==> config.mk <==
export PLATFORM = ihp-sg13g2
export DESIGN_NAME = ikaopll_lfo_gen
export DESIGN_NICKNAME = d
export VERILOG_FILES = /design/src/rtl/ikaopll_lfo_pkg.sv /design/src/rtl/ikaopll_lfo_tri.sv /design/src/rtl/ikaopll_lfo_gen.sv
export SDC_FILE = /design/constraint.sdc
export NUM_CORES = 1
export LEC_CHECK = 0
export ABC_AREA = 0
export BUFFER_PORTS_ARGS = -buffer_cell sg13g2_buf_4
export CORE_UTILIZATION = 25
export DETAILED_ROUTE_END_ITERATION = 8
export SYNTH_ARGS = -nofsm -noshare
export SYNTH_HDL_FRONTEND = slang
export SYNTH_SLANG_ARGS = --single-unit
==> constraint.sdc <==
create_clock -name i_EMUCLK -period 1 [get_ports i_EMUCLK]
set_input_delay 0 -clock i_EMUCLK [delete_from_list [all_inputs] [get_ports i_EMUCLK]]
set_output_delay 0 -clock i_EMUCLK [all_outputs]
set_load 0.02 [all_outputs]
==> src/rtl/ikaopll_lfo_pkg.sv <==
// rtl/ikaopll_lfo_pkg.sv - shared constants and encodings for the IKAOPLL LFO
package ikaopll_lfo_pkg;

  localparam int PRESC_W_DEF       = 6;
  localparam int PM_DIV_W_DEF      = 4;
  localparam int PM_W_DEF          = 3;
  localparam int AM_W_DEF          = 8;
  localparam int AM_TOP_OPLL       = 105;
  localparam int AM_OUTW_DEF       = 4;
  localparam int AM_SH_DEEP_DEF    = 3;
  localparam int AM_SH_SHALLOW_DEF = 5;

  localparam int TEST_CLR  = 1;
  localparam int TEST_FAST = 3;

  typedef enum logic {
    AM_DIR_UP   = 1'b0,
    AM_DIR_DOWN = 1'b1
  } am_dir_e;

endpackage

==> src/rtl/ikaopll_lfo_tri.sv <==
// rtl/ikaopll_lfo_tri.sv - up/down triangle counter driving the tremolo depth
module ikaopll_lfo_tri
  import ikaopll_lfo_pkg::*;
#(
  parameter int AM_W   = AM_W_DEF,
  parameter int AM_TOP = AM_TOP_OPLL
) (
  input  logic            clk_i,
  input  logic            rst_n_i,
  input  logic            en_i,
  input  logic            clr_i,
  input  logic            step_i,
  output logic [AM_W-1:0] cnt_o
);

  localparam logic [AM_W-1:0] TOP_V = AM_W'(AM_TOP);

  logic [AM_W-1:0] cnt_q, cnt_d;
  am_dir_e         dir_q, dir_d;

  // The turn-around steps jump straight to the neighbour so each peak is held one step only.
  always_comb begin
    cnt_d = cnt_q;
    dir_d = dir_q;
    if (clr_i) begin
      cnt_d = '0;
      dir_d = AM_DIR_UP;
    end else if (step_i) begin
      if (dir_q == AM_DIR_UP) begin
        if (cnt_q == TOP_V) begin
          dir_d = AM_DIR_DOWN;
          cnt_d = TOP_V - AM_W'(1);
        end else begin
          cnt_d = cnt_q + AM_W'(1);
        end
      end else begin
        if (cnt_q == '0) begin
          dir_d = AM_DIR_UP;
          cnt_d = AM_W'(1);
        end else begin
          cnt_d = cnt_q - AM_W'(1);
        end
      end
    end
  end

  always_ff @(posedge clk_i) begin
    if (!rst_n_i) begin
      cnt_q <= '0;
      dir_q <= AM_DIR_UP;
    end else if (en_i) begin
      cnt_q <= cnt_d;
      dir_q <= dir_d;
    end
  end

  assign cnt_o = cnt_q;

endmodule

==> src/rtl/ikaopll_lfo_gen.sv <==
// rtl/ikaopll_lfo_gen.sv - LFO producing latched vibrato index and tremolo attenuation
module ikaopll_lfo_gen
  import ikaopll_lfo_pkg::*;
#(
  parameter int PRESC_W       = PRESC_W_DEF,
  parameter int PM_DIV_W      = PM_DIV_W_DEF,
  parameter int PM_W          = PM_W_DEF,
  parameter int AM_W          = AM_W_DEF,
  parameter int AM_TOP        = AM_TOP_OPLL,
  parameter int AM_OUTW       = AM_OUTW_DEF,
  parameter int AM_SH_DEEP    = AM_SH_DEEP_DEF,
  parameter int AM_SH_SHALLOW = AM_SH_SHALLOW_DEF
) (
  input  logic               i_EMUCLK,
  input  logic               i_IC_n,
  input  logic               i_phi1_PCEN_n,
  input  logic               i_phi1_NCEN_n,
  input  logic               i_CYCLE_00,
  input  logic               i_CYCLE_21,
  input  logic [3:0]         i_TEST,
  input  logic               i_AM_DEEP,
  output logic [PM_W-1:0]    o_PMVAL,
  output logic [AM_OUTW-1:0] o_AMVAL
);

  if ((AM_TOP >> AM_SH_DEEP) >= (1 << AM_OUTW)) begin : g_bad_depth
    $error("ikaopll_lfo_gen: AM_TOP >> AM_SH_DEEP does not fit in AM_OUTW bits");
  end
  if (AM_TOP >= (1 << AM_W)) begin : g_bad_top
    $error("ikaopll_lfo_gen: AM_TOP does not fit in AM_W bits");
  end

  logic [PRESC_W-1:0]  presc_q, presc_d;
  logic [PM_DIV_W-1:0] pm_div_q, pm_div_d;
  logic [PM_W-1:0]     pm_cnt_q, pm_cnt_d;
  logic [PM_W-1:0]     pmval_q, pmval_d;
  logic [AM_OUTW-1:0]  amval_q, amval_d;
  logic [AM_W-1:0]     am_cnt;
  logic [AM_W-1:0]     am_shifted;

  logic upd_en, latch_en, clr, fast, presc_co, pm_co, pm_step, am_step;
  logic unused_test;

  assign upd_en      = ~i_phi1_NCEN_n;
  assign latch_en    = ~i_phi1_PCEN_n & i_CYCLE_00;
  assign clr         = i_TEST[TEST_CLR];
  assign fast        = i_CYCLE_21 & i_TEST[TEST_FAST];
  assign presc_co    = (&presc_q) & i_CYCLE_21;
  assign pm_co       = (&pm_div_q) & presc_co;
  assign pm_step     = pm_co | fast;
  assign am_step     = presc_co | fast;
  assign unused_test = ^{i_TEST[0], i_TEST[2]};

  always_comb begin
    presc_d  = presc_q;
    pm_div_d = pm_div_q;
    pm_cnt_d = pm_cnt_q;
    if (clr) begin
      presc_d  = '0;
      pm_div_d = '0;
      pm_cnt_d = '0;
    end else begin
      if (i_CYCLE_21) presc_d  = presc_q + PRESC_W'(1);
      if (presc_co)   pm_div_d = pm_div_q + PM_DIV_W'(1);
      if (pm_step)    pm_cnt_d = pm_cnt_q + PM_W'(1);
    end
  end

  ikaopll_lfo_tri #(
    .AM_W   (AM_W),
    .AM_TOP (AM_TOP)
  ) u_tri (
    .clk_i   (i_EMUCLK),
    .rst_n_i (i_IC_n),
    .en_i    (upd_en),
    .clr_i   (clr),
    .step_i  (am_step),
    .cnt_o   (am_cnt)
  );

  // Depth is chosen at latch time only, so i_AM_DEEP may toggle freely mid-frame.
  assign am_shifted = i_AM_DEEP ? (am_cnt >> AM_SH_DEEP) : (am_cnt >> AM_SH_SHALLOW);

  always_comb begin
    pmval_d = pmval_q;
    amval_d = amval_q;
    if (latch_en) begin
      pmval_d = pm_cnt_q;
      amval_d = am_shifted[AM_OUTW-1:0];
    end
  end

  always_ff @(posedge i_EMUCLK) begin
    if (!i_IC_n) begin
      presc_q  <= '0;
      pm_div_q <= '0;
      pm_cnt_q <= '0;
      pmval_q  <= '0;
      amval_q  <= '0;
    end else begin
      if (upd_en) begin
        presc_q  <= presc_d;
        pm_div_q <= pm_div_d;
        pm_cnt_q <= pm_cnt_d;
      end
      pmval_q <= pmval_d;
      amval_q <= amval_d;
    end
  end

  assign o_PMVAL = pmval_q;
  assign o_AMVAL = amval_q;

endmodule

==> ihp-sg13g2_excerpts/config.mk <==
# From ihp-sg13g2/config.mk (excerpt)
# The design's config.mk overrides what is set with ?=.
export DONT_USE_CELLS += \
sg13g2_lgcp_1 \
sg13g2_sighold \
sg13g2_slgcp_1 \
sg13g2_dfrbp_2
export IO_PLACER_V ?= Metal2
export IO_PLACER_H ?= Metal3
export MIN_ROUTING_LAYER    ?= Metal2
export MAX_ROUTING_LAYER    ?= Metal5
==> ihp-sg13g2_excerpts/tech.lef <==
# From ihp-sg13g2/lef/sg13g2_tech.lef (excerpt)
LAYER Metal2
  TYPE ROUTING ;
  DIRECTION VERTICAL ;
  PITCH 0.48 ;
  WIDTH 0.20 ;
END Metal2
LAYER Metal3
  TYPE ROUTING ;
  DIRECTION HORIZONTAL ;
  PITCH 0.42 ;
  WIDTH 0.20 ;
END Metal3
LAYER Metal4
  TYPE ROUTING ;
  DIRECTION VERTICAL ;
  PITCH 0.48 ;
  WIDTH 0.20 ;
END Metal4
LAYER Metal5
  TYPE ROUTING ;
  DIRECTION HORIZONTAL ;
  PITCH 0.42 ;
  WIDTH 0.20 ;
END Metal5
# From ihp-sg13g2/lef/sg13g2_stdcell.lef (excerpt)
SITE CoreSite
  CLASS CORE ;
  SIZE 0.48 BY 3.78 ;
END CoreSite
==> ihp-sg13g2_excerpts/setRC.tcl <==
# From ihp-sg13g2/setRC.tcl (excerpt)
# Resistance in kohm and capacitance in pF, per um of wire. Final timing uses extracted values instead.
set_layer_rc -layer Metal2 -resistance 2.53519E-03 -capacitance 1.69121E-04
set_layer_rc -layer Metal3 -resistance 1.54329E-03 -capacitance 1.82832E-04
set_layer_rc -layer Metal4 -resistance 6.31424E-04 -capacitance 1.66454E-04
set_layer_rc -layer Metal5 -resistance 6.84051E-04 -capacitance 8.57431E-05
set_wire_rc -signal -resistance 2.07259E-03 -capacitance 1.73072E-04
set_wire_rc -clock -resistance 2.48603E-03 -capacitance 1.44812E-04
==> ihp-sg13g2_excerpts/cells.lib <==
/* Excerpt of the cell library that the flow read, with its values unchanged. It holds, for a
   selection of cell families, the type with the most instances after synthesis of the first run. It
   also covers part of the worst setup path after layout of the first run. Delay tables are given
   for some arcs of that path, cut to the rows and columns near its slews and loads. Other cells,
   attributes and tables are omitted. */
/* ihp-sg13g2/lib/sg13g2_stdcell_typ_1p20V_25C.lib */
library (sg13g2_stdcell_typ_1p20V_25C) {
  delay_model : table_lookup;
  capacitive_load_unit (1,pf);
  leakage_power_unit : "1pW";
  time_unit : "1ns";
  voltage_unit : "1V";
  nom_temperature : 25;
  nom_voltage : 1.2;
  operating_conditions (sg13g2_stdcell_typ_1p20V_25C) {
    process : 1;
    temperature : 25;
    voltage : 1.2;
  }
  lu_table_template (TIMING_DELAY_7x7ds1) {
    variable_1 : input_net_transition;
    variable_2 : total_output_net_capacitance;
  }
  cell (sg13g2_a21oi_1) {
    area : 9.072;
    cell_leakage_power : 114.477;
    pin (Y) {
      direction : "output";
      function : "!((A1*A2)+B1)";
    }
    pin (A1) {
      direction : "input";
      capacitance : 0.00301392;
    }
    pin (A2) {
      direction : "input";
      capacitance : 0.00304949;
    }
    pin (B1) {
      direction : "input";
      capacitance : 0.00287829;
    }
  }
  cell (sg13g2_buf_1) {
    area : 7.2576;
    pin (X) {
      direction : "output";
      function : "A";
      timing () {
        related_pin : "A";
        timing_sense : positive_unate;
        timing_type : combinational;
        cell_fall (TIMING_DELAY_7x7ds1) {
          index_1 ("0.0186, 0.0966");
          index_2 ("0.001, 0.0234, 0.039");
          values ( \
            "0.0526983, 0.107891, 0.142774", \
            "0.0854813, 0.142136, 0.177085" \
          );
        }
      }
    }
    pin (A) {
      direction : "input";
      capacitance : 0.00226339;
    }
  }
  cell (sg13g2_dfrbpq_1) {
    area : 48.9888;
    cell_leakage_power : 510.516;
    pin (Q) {
      direction : "output";
      function : "IQ";
    }
    pin (CLK) {
      direction : "input";
      capacitance : 0.00276968;
    }
    pin (D) {
      direction : "input";
      capacitance : 0.00141962;
    }
    pin (RESET_B) {
      direction : "input";
      capacitance : 0.00508666;
    }
    ff (IQ,IQN) {
      clear : "RESET_B'";
      clocked_on : "CLK";
      next_state : "D";
    }
  }
  cell (sg13g2_nand3_1) {
    area : 9.072;
    pin (Y) {
      direction : "output";
      function : "!(A*B*C)";
      timing () {
        related_pin : "B";
        timing_sense : negative_unate;
        timing_type : combinational;
        cell_fall (TIMING_DELAY_7x7ds1) {
          index_1 ("0.0966, 0.174");
          index_2 ("0.001, 0.0234");
          values ( \
            "0.0793009, 0.223065", \
            "0.0964369, 0.254611" \
          );
        }
      }
    }
    pin (A) {
      direction : "input";
      capacitance : 0.00287977;
    }
    pin (B) {
      direction : "input";
      capacitance : 0.00300949;
    }
    pin (C) {
      direction : "input";
      capacitance : 0.00297917;
    }
  }
  cell (sg13g2_nor2_1) {
    area : 7.2576;
    cell_leakage_power : 82.9235;
    pin (Y) {
      direction : "output";
      function : "!(A+B)";
    }
    pin (A) {
      direction : "input";
      capacitance : 0.00304068;
    }
    pin (B) {
      direction : "input";
      capacitance : 0.00291906;
    }
  }
  cell (sg13g2_o21ai_1) {
    area : 9.072;
    cell_leakage_power : 126.64;
    pin (Y) {
      direction : "output";
      function : "!((A1+A2)*B1)";
      timing () {
        related_pin : "A2";
        timing_sense : negative_unate;
        timing_type : combinational;
        cell_rise (TIMING_DELAY_7x7ds1) {
          index_1 ("0.0186, 0.0966");
          index_2 ("0.001, 0.0234, 0.039");
          values ( \
            "0.0584838, 0.216364, 0.323736", \
            "0.0878974, 0.251992, 0.359716" \
          );
        }
      }
    }
    pin (A1) {
      direction : "input";
      capacitance : 0.00337155;
    }
    pin (A2) {
      direction : "input";
      capacitance : 0.0033406;
    }
    pin (B1) {
      direction : "input";
      capacitance : 0.00320963;
    }
  }
  cell (sg13g2_or4_1) {
    area : 14.5152;
    pin (X) {
      direction : "output";
      function : "(A+B+C+D)";
      timing () {
        related_pin : "A";
        timing_sense : positive_unate;
        timing_type : combinational;
        cell_fall (TIMING_DELAY_7x7ds1) {
          index_1 ("0.0186, 0.0966, 0.174");
          index_2 ("0.001, 0.0234");
          values ( \
            "0.186325, 0.273292", \
            "0.21251, 0.299456", \
            "0.231399, 0.318971" \
          );
        }
      }
    }
    pin (A) {
      direction : "input";
      capacitance : 0.00258785;
    }
    pin (B) {
      direction : "input";
      capacitance : 0.00249715;
    }
    pin (C) {
      direction : "input";
      capacitance : 0.00246439;
    }
    pin (D) {
      direction : "input";
      capacitance : 0.00238229;
    }
  }
}
Word level (Yosys, flattened, before mapping):

Cells that the tools add are included.

* add/subtract/negate cells: 5
* bitwise gates (word level): 8
* reductions and logical operators: 11
* equal/unequal tests: 1
* multiplexer cells: 17

Operator list (count)
* two-way mux 8 bit: 5
* two-way mux 4 bit: 3
* two-way mux 6 bit: 2
* adder 8 x 1 -> 8 bit (second input constant): 1
* == test 8 x 7 -> 1 bit (second input constant): 1
* zero test 8 bit: 1
* AND reduction 2 bit: 4
* nonzero test 2 bit: 4
* subtractor 8 x 1 -> 8 bit (second input constant): 1
* adder 6 x 1 -> 6 bit (second input constant): 1
* two-way mux 3 bit: 2
* AND reduction 6 bit: 1
* two-way mux 1 bit: 5
* adder 4 x 1 -> 4 bit (second input constant): 1
* AND 1 bit: 4
* AND reduction 4 bit: 1
* adder 3 x 1 -> 3 bit (second input constant): 1
* inverter 1 bit: 2
* OR 1 bit: 2

* input port bits: 11
* word-level logic and storage cells: 49
* register bits: 29

Logic depth before layout (Yosys ltp):

Gate-level depths: netlist of the first run.

* depth after elaboration: 6
* gate-level depth with buffers: 7

Modules after synthesis:

A second synthesis of the first run with hierarchy kept.

* cell total of the unflattened synthesis: 231
* area total of the unflattened synthesis: 3458.1 µm²

By module, submodules not included
* ikaopll_lfo_gen: cells each 125, sequential area each 979.8 µm², area an instance 1988.5 µm², times used 1
* ikaopll_lfo_tri: cells each 106, sequential area each 440.9 µm², area an instance 1469.6 µm², times used 1

Worst setup path after synthesis of the first run:

OpenSTA, ideal clock, no wires.

* kind: register -> register
* start: register u_tri.cnt_q[1], in the netlist u_tri.cnt_o[1]
* end: register u_tri.cnt_q[6], in the netlist u_tri.cnt_o[6]
* clock period less this slack: 1.029 ns
* data required time: 0.872 ns
* path slack: -0.029 ns
* arrival time: 0.901 ns
* path buffers: 2
* stages on the path, launching flop included: 8
* path through: dfrbpq_1 buf_8 or4_1 buf_4 nor4_2 a21o_1 a221oi_1 o21ai_1

* longest elaborated chain between the ends: 5
* elaborated cells on any way between the ends: 9
* classes of those cells: add/sub: 2; eq/ne: 1; mux: 5; reduce/logical: 1

RTL lines
* start: declaration: RTL line ikaopll_lfo_tri.sv:18 `logic [AM_W-1:0] cnt_q, cnt_d;`
* start signal: assignment: RTL line ikaopll_lfo_tri.sv:52 `cnt_q <= cnt_d;`
* adder 8 x 1 -> 8 bit, or another cell as far along: RTL line ikaopll_lfo_tri.sv:34 `cnt_d = cnt_q + AM_W'(1);`
* two-way mux 8 bit, on equally long branches: RTL line ikaopll_lfo_tri.sv:30, ikaopll_lfo_tri.sv:37
* two-way mux 8 bit (*): RTL line ikaopll_lfo_tri.sv:29 `if (dir_q == AM_DIR_UP) begin`
* two-way mux 8 bit (*): RTL line ikaopll_lfo_tri.sv:28 `end else if (step_i) begin`
* two-way mux 8 bit (*): RTL line ikaopll_lfo_tri.sv:25 `if (clr_i) begin`

Mark *: on every way between the ends. The rest lies on a longest branch, timed or not. The select of a mux whose other input is x is not followed.
A chain may end at the register's enable or synchronous reset.

Worst setup path in the final report of the first run:

* start: register u_tri.cnt_q[0], in the netlist u_tri.cnt_o[0]
* end: register u_tri.cnt_q[5], in the netlist u_tri.cnt_o[5]

Same word-level chain as after synthesis.

Cells and area after synthesis of the first run, for the excerpt's cell types:

Cells by type
* dfrbpq_1: count 29, area of all instances 1420.7 µm²
* a21oi_1: count 26, area of all instances 235.9 µm²
* o21ai_1: count 22, area of all instances 199.6 µm²
* nor2_1: count 22, area of all instances 159.7 µm²
* nand3_1: count 17, area of all instances 154.2 µm²
* buf_1: count 5, area of all instances 36.3 µm²
* or4_1: count 3, area of all instances 43.5 µm²
* other types (27): count 119, area of all instances 1304.3 µm²
* all cells: count 243, area of all instances 3554.1 µm²

Cell delays on the worst setup path of the routed design of the first run:

Loads are pin plus wire capacitance. Wire resistance can move a delay away from a plain table lookup.

* kind: register -> register
* clock arrival at the launching flip-flop: 0.2251 ns

Arc by arc
* dfrbpq_2: timing arc CLK -> Q, edges rise -> fall, input wire delay 0.0000 ns, input slew 0.0409 ns, fanout 4, output load 0.0141 pF, cell delay 0.1953 ns, output arrival 0.4204 ns
* or4_1: timing arc A -> X, edges fall -> fall, input wire delay 0.0000 ns, input slew 0.0347 ns, fanout 3, output load 0.0152 pF, cell delay 0.2465 ns, output arrival 0.6670 ns
* buf_2: timing arc A -> X, edges fall -> fall, input wire delay 0.0001 ns, input slew 0.0814 ns, fanout 3, output load 0.0198 pF, cell delay 0.1159 ns, output arrival 0.7830 ns
* buf_1: timing arc A -> X, edges fall -> fall, input wire delay 0.0001 ns, input slew 0.0434 ns, fanout 1, output load 0.0087 pF, cell delay 0.0822 ns, output arrival 0.8653 ns
* o21ai_1: timing arc A2 -> Y, edges fall -> rise, input wire delay 0.0001 ns, input slew 0.0363 ns, fanout 1, output load 0.0070 pF, cell delay 0.1075 ns, output arrival 0.9730 ns
* nand3_1: timing arc B -> Y, edges rise -> fall, input wire delay 0.0001 ns, input slew 0.1108 ns, fanout 1, output load 0.0042 pF, cell delay 0.1033 ns, output arrival 1.0763 ns
* o21ai_1: timing arc B1 -> Y, edges fall -> rise, input wire delay 0.0000 ns, input slew 0.0674 ns, fanout 1, output load 0.0050 pF, cell delay 0.0569 ns, output arrival 1.1333 ns
* o21ai_1: timing arc A2 -> Y, edges rise -> fall, input wire delay 0.0000 ns, input slew 0.0877 ns, fanout 1, output load 0.0026 pF, cell delay 0.0674 ns, output arrival 1.2008 ns

* arrival time: 1.2008 ns
* data required time: 1.1059 ns
* path slack: -0.0949 ns

==> metrics.md, run 1 <==
| Metric | Value |
|---|---|
| DR iter-0 viols | `84` |
| Slew @ Worst Pin | `between 0.2 and 0.25 ns` |
| Final Skew | `0.00744 ns` |
| Most frequent cell on the critical path | `o21ai_1` |
| Failing checks | `negative setup slack` |
| Area fraction of the dominant cell type after synthesis | `40.0%` |
| Status | `complete, but fails checks` |
| Critical Path Source Type | `flip-flop` |
| Routed len/inst | `19.4 µm` |
| Largest cells by area after synthesis | `dfrbpq_1, a21oi_1, o21ai_1, buf_8, nor2_1` |
| Crit Path Class | `flip-flop to flip-flop` |
| Mux cell area share after synthesis | `1.53%` |
| Worst-path cell chain | `or4_1 > buf_2 > buf_1 > o21ai_1 > nand3_1 > o21ai_1 > o21ai_1` |
| Max stage delay on crit path | `0.25 ns` |
| Seq cells post-synth | `29` |
| Xor and xnor area share after synthesis | `2.04%` |
| Filler cells | `963` |
| Tapcell Cnt | `0` |
| ANT nets after route | `0` |
| Post-synthesis simple-gate area fraction | `29.2%` |
| Row cnt | `31` |
| Sequential share of power | `65.7%` |
| Synth cell count leaders | `dfrbpq_1, a21oi_1, nor2_1, o21ai_1, nand3_1` |
| TritonCTS clock tree | `built` |
| Psw | `0.000414 W` |
| Worst-path fanout max | `4` |
| # IOs | `18` |
| Synth Instances | `between 200 and 250` |
| Slowest-stage cell, CP | `or4_1` |
| F_max | `913 MHz` |
| Clock latency on the worst-skew pair | `0.23 ns` |
| Placed Area | `a little over 0.004 mm²` |
| Relative slew slack | `91.4%` |
| Final Util | `32.7%` |
| Final critical-path share of the clock period | `109%` |
| # DRC | `0` |
| Clock Tree Root | `buf_4` |
| RD Place Congestion | `0.463` |
| Die Ht | `154 µm` |
| Setup WS pre-CTS | `-0.0750 ns` |
| Largest family of logic cells by synthesized area | `simple AND/OR/NAND/NOR gates` |
| Synth area leader | `dfrbpq_1` |
| Die area | `0.0238 mm²` |
| Arr. time, crit path | `1.20 ns` |
| Starting density of the core | `25.6%` |
| Synth Flop Type | `dfrbpq_1` |
| First-pass GRT wire length | `approximately 11000 µm` |
| Die width | `154 µm` |
| Final Cell Area | `around 0.0045 mm²` |
| Clk network pwr share | `26.5%` |
| Yosys warns | `1` |
| Max Slew Vio Count | `0` |
| # diodes | `0` |
| DR pass1 iterations | `4` |
| Largest net degree at the start of global routing | `9` |
| Layout cell share with drive strength beyond 1 | `18.5%` |
| Post-synthesis compound-gate area fraction | `17.4%` |
| Vias per cell | `5.55` |
| VDD IR max | `0.00978 V` |
| Final hold vios | `0` |
| Final Setup Violations | `6` |
| Core Footprint | `about 0.014 mm²` |
| Minimum clock period | `between 1 and 1.5 ns` |
| Critical Path RT | `roughly 1.1 ns` |
| Clock Path Buffers | `2` |
| IO buf count | `15` |
| Area delta synth->final | `27.8%` |
| Synth unique cells | `34` |
| Sw Ratio | `17.1%` |
| Syn avg cell area | `14.6 µm²` |
| Most frequent cell after synthesis | `dfrbpq_1` |
| Clk slew on worst S/H paths | `0.04 ns` |
| Internal power | `0.00200 W` |
| DR vias | `1955` |
| Unrepaired setup endpoints after global routing | `true` |
| Max Cap Violations | `0` |
| Post-route setup slack | `-0.0949 ns` |
| Max-fanout violation count | `0` |
| Seq/Total Area, Yosys | `40.0%` |
| # H-tree levels | `3` |
| Antenna violations before repair | `0` |
| LEAKAGE | `595 nW` |
| Grt total ovfl | `0` |
| Synthesized area | `0.00355 mm²` |
| Comb power frac | `7.8%` |
| Detailed-route wire length | `6820 µm` |
| NumNets Final | `around 360` |
| Power per cell area | `roughly 530 mW/mm²` |
| Via count of the first global-routing pass | `1945` |
| Clock Sinks | `29` |
| HP Class | `input port to flip-flop` |
| HPWL Detailed | `5120 µm` |
| Total GRT Usage | `4.06%` |
| Endpoint class of the critical path | `flip-flop` |
| TritonCTS Buffers | `9` |
## area by class of cell
class	instances	area (µm²)	area share (%)
Timing Repair Buffer	87	818	18.0
Inverter	13	70.8	1.56
Clock inverter	3	16.3	0.360
Clock buffer	9	131	2.88
Sequential cell	29	1430	31.6
Tie cell	29	210	4.63
Multi-Input combinational cell	182	1860	41.0
## stage by stage
step / TNS (ns) / cells / total power [W] / hold WS, ns
CTS: -0.0381 / 338 / 0.00242 / 0.0244
detailed placement: -0.358 / 321 / 0.00176 / 0.213
global placement: -0.141 / 321 / 0.00176 / 0.208
finish: -0.158 / 352 / 0.00242 / 0.0338
floorplan: -0.0270 / 271 / 0.00171 / 0.118
global route: -0.966 / 352 / 0.00251 / 0.0317
## cell usage in the layout, fill, tap and decap left out, drive strengths merged, types with 10 or more instances in the layout
| cell | n |
|---|---|
| nand3 | 17 |
| inv | 16 |
| buf | 94 |
| a21oi | 27 |
| dfrbpq | 29 |
| nor3 | 14 |
| nand4 | 10 |
| nor2 | 22 |
| tiehi | 29 |
| o21ai | 22 |
| nand2 | 15 |
## worst max-delay path: cells and delay by family (launching register included)
kind	cells	cell delay, ns
simple gates	2	0.35
buf+inv	2	0.20
flops	1	0.20
compound gates	3	0.24
## per-layer routing
metal | vias to the layer above | global-route usage, % | wire, µm
Metal4 | 0 | 0 | 100
Metal2 | 852 | 9.97 | 3840
Metal5 | - | 0 | 0
Metal1 | 1078 | - | -
Metal3 | 25 | 6.65 | 2880
## flip-flops by register name (all words and copies together), names as in the netlist
signal       cells
pm_div_q         4
u_tri.dir_q      1
presc_q          6
pm_cnt_q         3
o_PMVAL          3
u_tri.cnt_o      8
o_AMVAL          4
## what timing repair did
item | in CTS | in global routing
setup buffers | 3 | 14
hold buffers | 2 | 0
gates resized for setup | 6 | 26
hold endpoints to repair | 2 | 0
pin swaps | 5 | 25
endpoints found under the setup margin | 9 | 16
## power groups by stage
| stage | sequential [W] | combinational (W) | clock [W] |
|---|---|---|---|
| 2_1_floorplan | 0.00160 | 0.000104 | 0 |
| 3_3_place_gp | 0.00160 | 0.000160 | 0 |
| 3_5_place_dp | 0.00160 | 0.000161 | 0 |
| 4_1_cts | 0.00158 | 0.000169 | 0.000667 |
| 5_1_grt | 0.00159 | 0.000209 | 0.000720 |
| 6_report | 0.00159 | 0.000188 | 0.000641 |
## cell families after synthesis
| kind of cell | Yosys count |
|---|---|
| simple gates | 111 |
| compound gates | 63 |
| buf+inv | 31 |
| flops | 29 |
| xor+xnor | 5 |
| mux | 3 |
| other cells | 1 |
## final timing paths
check | from | to | slack (ns) | cells past startpoint
setup / recovery | u_tri.cnt_o[0] | u_tri.cnt_o[5] | -0.09 | 7
hold / removal | i_phi1_NCEN_n | presc_q[1] | 0.03 | 3
setup reg to reg | u_tri.cnt_o[0] | u_tri.cnt_o[5] | -0.09 | 7
hold reg to reg | o_AMVAL[2] | o_AMVAL[2] | 0.30 | 2
(Power assumes the default switching activity.)
==> inputs of run 2 (changes only) <==
Settings changed: GPL_TIMING_DRIVEN set to 0.
==> metrics.md, run 2 (synthesis results as in run 1) <==
| Metric | Value |
|---|---|
| Internal power | `0.00200 W` |
| Row cnt | `31` |
| Final Skew | `0.00514 ns` |
| Slew @ Worst Pin | `0.404 ns` |
| RR Startpoint | `u_tri.cnt_o[0]` |
| Psw | `around 0.00041 W` |
| Clk network pwr share | `26.1%` |
| DR pass1 iterations | `4` |
| Sequential share of power | `66.0%` |
| First-pass GRT wire length | `12200 µm` |
| Sw Ratio | `16.8%` |
| # diodes | `0` |
| Failing checks | `negative setup slack` |
| Crit Path Class | `flip-flop to flip-flop` |
| Routed len/inst | `between 20 and 25 µm` |
| Setup WS pre-CTS | `-0.247 ns` |
| R2R setup slack | `-0.07 ns` |
| Die width | `154 µm` |
| LEAKAGE | `600 nW` |
| DR iter-0 viols | `124` |
| Final Setup Violations | `11` |
| Critical Path RT | `1.10 ns` |
| Comb power frac | `between 7 and 8%` |
| Max Cap Violations | `0` |
| Minimum clock period | `~1.1 ns` |
| # IOs | `18` |
| # H-tree levels | `3` |
| DR vias | `2003` |
| Worst Hold Launch | `i_CYCLE_21` |
| Endpoint class of the critical path | `flip-flop` |
| Clock Tree Root | `buf_4` |
| # DRC | `0` |
| R2R cell count | `5` |
| Placed Area | `0.00406 mm²` |
| Filler cells | `927` |
| Final Cell Area | `0.00462 mm²` |
| Max reg flops | `8` |
| Worst Hold Endpoint | `presc_q[0]` |
| Relative slew slack | `83.9%` |
| Power per cell area | `~520 mW/mm²` |
| HP Class | `input port to flip-flop` |
| Core Footprint | `0.0139 mm²` |
| VDD IR max | `~0.009 V` |
| Max Slew Vio Count | `0` |
| Unrepaired setup endpoints after global routing | `true` |
| Hold Crit Depth | `4` |
| Post-route setup slack | `-0.0743 ns` |
| Total GRT Usage | `4.52%` |
| Via count of the first global-routing pass | `1956` |
| Die Ht | `154 µm` |
| Status | `complete, but fails checks` |
| Clock Sinks | `29` |
| Area delta synth->final | `30.0%` |
| Final critical-path share of the clock period | `107%` |
| Clock Path Buffers | `2` |
| Detailed-route wire length | `7480 µm` |
| Layout cell share with drive strength beyond 1 | `about 22%` |
| Tapcell Cnt | `0` |
| Antenna violations before repair | `0` |
| Largest net degree at the start of global routing | `9` |
| Commonest non-fill, non-tap cell in the layout | `buf_1` |
| IO buf count | `13` |
| RD Place Congestion | `between 0.4 and 0.5` |
| Grt total ovfl | `0` |
| Reg-to-Reg End | `u_tri.cnt_o[6]` |
| Most frequent cells in the layout | `buf_1, tiehi, buf_4, a21oi_1, o21ai_1` |
| HPWL Detailed | `~5300 µm` |
| ANT nets after route | `0` |
| F_max | `931 MHz` |
| Critical Path Source Type | `flip-flop` |
| Final hold vios | `0` |
| Max-fanout violation count | `0` |
| TritonCTS Buffers | `9` |
| Arr. time, crit path | `between 1 and 1.5 ns` |
| TritonCTS clock tree | `built` |
| Vias per cell | `slightly below 6` |
| Worst-path fanout max | `3` |
| Clock latency on the worst-skew pair | `0.22 ns` |
| Starting density of the core | `~26%` |
| Clk slew on worst S/H paths | `0.04 ns` |
| NumNets Final | `between 300 and 400` |
| Die area | `0.0238 mm²` |
-- run 2: cell count changes in the layout (fill, tap and decap cells not counted), sizes merged --
| cell | previous run | this run |
|---|---|---|
| buf | 94 | 82 |
| dlygate4sd3 | 2 | 3 |
-- run 2: how the worst max path moves through the flow --
stage / startpoint / to / cells after the start
floorplan: u_tri.cnt_o[1] / u_tri.cnt_o[6] / 7
global placement: presc_q[0] / pm_div_q[1] / 5
detailed placement: u_tri.cnt_o[1] / u_tri.cnt_o[6] / 8
CTS: u_tri.cnt_o[1] / u_tri.cnt_o[6] / 7
global route: u_tri.cnt_o[2] / u_tri.cnt_o[6] / 8
finish: u_tri.cnt_o[0] / u_tri.cnt_o[6] / 5
-- run 2: power groups by stage --
stage,Clock (W),Sequential (W),Combinational [W]
after floorplan,0,0.00160,0.000104
after global placement,0,0.00160,0.000149
after detailed placement,0,0.00160,0.000159
after CTS,0.000656,0.00159,0.000189
after global routing,0.000714,0.00159,0.000210
final,0.000629,0.00159,0.000191
-- run 2: repair_timing --
action                                 CTS  global route
hold buffers                             3             0
setup buffers                           24             7
gates resized for setup                 32            16
pin swaps                               24            20
setup endpoints to repair               16            14
endpoints found under the hold margin    3             0
-- run 2: area by class of cell --
cell class / instances / area, µm² / area share (%)
plain buffers: 15 / 236 / 5.11
clock buffers: 9 / 131 / 2.83
clock inverters: 3 / 16.3 / 0.353
inverters: 13 / 70.8 / 1.53
multi-input cells: 182 / 1860 / 40.3
flip-flops and latches: 29 / 1440 / 31.1
tie cells: 29 / 210 / 4.56
repair buffers: 61 / 657 / 14.2
-- run 2: metal layers --
| metal | wire, µm | GRT usage [%] | share of wire [%] |
|---|---|---|---|
| Metal5 | 0 | 0 | 0 |
| Metal4 | 492 | 0.192 | 6.6 |
| Metal3 | 3100 | 6.78 | 41 |
| Metal2 | 3880 | 11.7 | 52 |
-- run 2: worst max-delay path, cell delays in order (launching register included) --
cell and delay (ns):
dfrbpq_2 0.19, or4_1 0.25, nor4_2 0.19, a21o_1 0.15
a221oi_1 0.08, o21ai_1 0.08
-- run 2: through the flow --
stage / TNS (ns) / util, % / power [W] / hold slack [ns] / std cells
after floorplan: -0.0270 / - / 0.00171 / 0.118 / 271
after global placement: -1.02 / 28.4 / 0.00175 / 0.194 / 284
after detailed placement: -2.56 / 29.2 / 0.00176 / 0.182 / 300
after CTS: -0.576 / 32.8 / 0.00243 / 0.0361 / 337
after global routing: -1.28 / 33.3 / 0.00251 / 0.0386 / 341
final: -0.490 / 33.3 / 0.00241 / 0.0568 / 341
==> inputs of run 3 (changes only) <==
Settings changed: PLACE_DENSITY set to 0.39.
==> metrics.md, run 3 (synthesis results as in run 1) <==
| Metric | Value |
|---|---|
| Slew @ Worst Pin | `0.382 ns` |
| Slowest-stage cell, CP | `dfrbpq_2` |
| # diodes | `0` |
| Layout cell share with drive strength beyond 1 | `around a fifth` |
| Clk slew on worst S/H paths | `0.04 ns` |
| Max stage delay on crit path | `0.20 ns` |
| RD Place Congestion | `0.460` |
| NumNets Final | `347` |
| TritonCTS clock tree | `built` |
| Clock Tree Root | `buf_4` |
| Most frequent cell on the critical path | `buf_8` |
| Final hold vios | `0` |
| # IOs | `18` |
| Worst-path fanout max | `7` |
| Most frequent cells in the layout | `buf_1, tiehi, a21oi_1, buf_4, o21ai_1` |
| Max Cap Violations | `0` |
| Via count of the first global-routing pass | `a little under 2000` |
| Placed Area | `0.00406 mm²` |
| Detailed-route wire length | `around 8000 µm` |
| Tapcell Cnt | `0` |
| Failing checks | `negative setup slack` |
| DR vias | `1981` |
| Starting density of the core | `between 20% and 30%` |
| Max reg flops | `8` |
| Die Ht | `154 µm` |
| Max Slew Vio Count | `0` |
| Power, Total | `0.00243 W` |
| Status | `complete, but fails checks` |
| Vias per cell | `5.88` |
| First-pass GRT wire length | `12500 µm` |
| Setup WS pre-CTS | `-0.231 ns` |
| DR pass1 iterations | `4` |
| # H-tree levels | `3` |
| Non-filler instance count after layout | `337` |
| Die width | `154 µm` |
| Relative slew slack | `between 80% and 90%` |
| IO buf count | `13` |
| Clock latency on the worst-skew pair | `0.22 ns` |
| TritonCTS Buffers | `9` |
| Worst-path cell chain | `buf_8 > buf_16 > and4_2 > buf_8 > nand3_1 > a221oi_1 > o21ai_1` |
| Critical Path Source Type | `flip-flop` |
| Grt total ovfl | `0` |
| Power per cell area | `between 500 and 600 mW/mm²` |
| Endpoint class of the critical path | `flip-flop` |
| VDD IR max | `between 0.003 and 0.004 V` |
| DR iter-0 viols | `163` |
| Total GRT Usage | `4.68%` |
| Final Setup Violations | `9` |
| Critical Path RT | `about 1.1 ns` |
| Hold slack | `roughly 0.064 ns` |
| Largest net degree at the start of global routing | `9` |
| Unrepaired setup endpoints after global routing | `true` |
| Arr. time, crit path | `1.17 ns` |
| Die area | `0.0238 mm²` |
| Routed len/inst | `23.1 µm` |
| LEAKAGE | `599 nW` |
| Final critical-path share of the clock period | `106%` |
| Crit Path Class | `flip-flop to flip-flop` |
| HPWL Detailed | `5670 µm` |
| F_max | `approximately 940 MHz` |
| Final Cell Area | `0.00462 mm²` |
| Minimum clock period | `1.06 ns` |
| Max-fanout violation count | `0` |
| Area delta synth->final | `30.0%` |
| Final Skew | `0.00387 ns` |
| Clock Sinks | `29` |
| Clock Path Buffers | `2` |
| # placed instances | `300` |
| Commonest non-fill, non-tap cell in the layout | `buf_1` |
| ANT nets after route | `0` |
| Row cnt | `31` |
| Post-route setup slack | `-0.0648 ns` |
| HP Class | `input port to flip-flop` |
| Core Footprint | `0.0139 mm²` |
| # DRC | `0` |
| Antenna violations before repair | `0` |
==> run 3: cell types whose count changed in the layout (fill, tap and decap cells not counted), moves of 2 or more <==
cell | before | now
buf_16 | 0 | 2
buf_2 | 11 | 7
nor2_2 | 3 | 1
nor2_1 | 19 | 21
buf_4 | 27 | 25
==> run 3: what timing repair did <==
item,CTS,global route
endpoints found under the hold margin,3,0
resized for setup,26,12
pin swaps,15,18
hold buffers,3,0
setup buffers,16,8
setup endpoints to repair,18,18
==> run 3: path summary, 6_finish.rpt <==
| path | startpoint | endpoint | slack [ns] | cells past startpoint |
|---|---|---|---|---|
| min reg2reg | pm_cnt_q[2] | o_PMVAL[2] | 0.31 | 2 |
| min | i_TEST[1] | pm_div_q[3] | 0.06 | 4 |
| max | u_tri.cnt_o[2] | u_tri.cnt_o[6] | -0.06 | 7 |
| max reg2reg | u_tri.cnt_o[2] | u_tri.cnt_o[6] | -0.06 | 7 |
==> run 3: layer usage <==
layer	up-vias	track usage, %	wire length (µm)
Metal1	1047	-	-
Metal2	889	11.8	4000
Metal3	45	7.44	3540
Metal4	0	0	233
Metal5	-	0	0
==> run 3: critical path, delay by kind of cell, from the launching register on <==
family	cells	cell delay, ns
AND/OR/NAND/NOR	2	0.26
buffers and inverters	3	0.22
flip-flops	1	0.20
AO/OA/AOI/OAI	2	0.25
==> run 3: cell type report <==
type,count,area (µm²)
clock inverters,3,16.3
fillers,947,9270
tie cells,29,210
inverters,13,70.8
repair buffers,56,659
clock buffers,9,131
multi-input cells,182,1840
plain buffers,16,259
flip-flops and latches,29,1440
==> run 3: power breakdown <==
part | switching, W | total (W) | internal (W)
Sequential | 0.00000601 | 0.00159 | 0.00158
Clock | 0.000315 | 0.000653 | 0.000338
Combinational | 0.000108 | 0.000192 | 0.0000843
Total | 0.000428 | 0.00243 | 0.00200
==> run 3: metrics by stage <==
step | utilization, % | TNS, ns
6_report | 33.3 | -0.296
2_1_floorplan | - | -0.0270
4_1_cts | 32.2 | -0.427
3_3_place_gp | 28.4 | -1.68
3_5_place_dp | 29.2 | -3.00
5_1_grt | 33.3 | -1.24
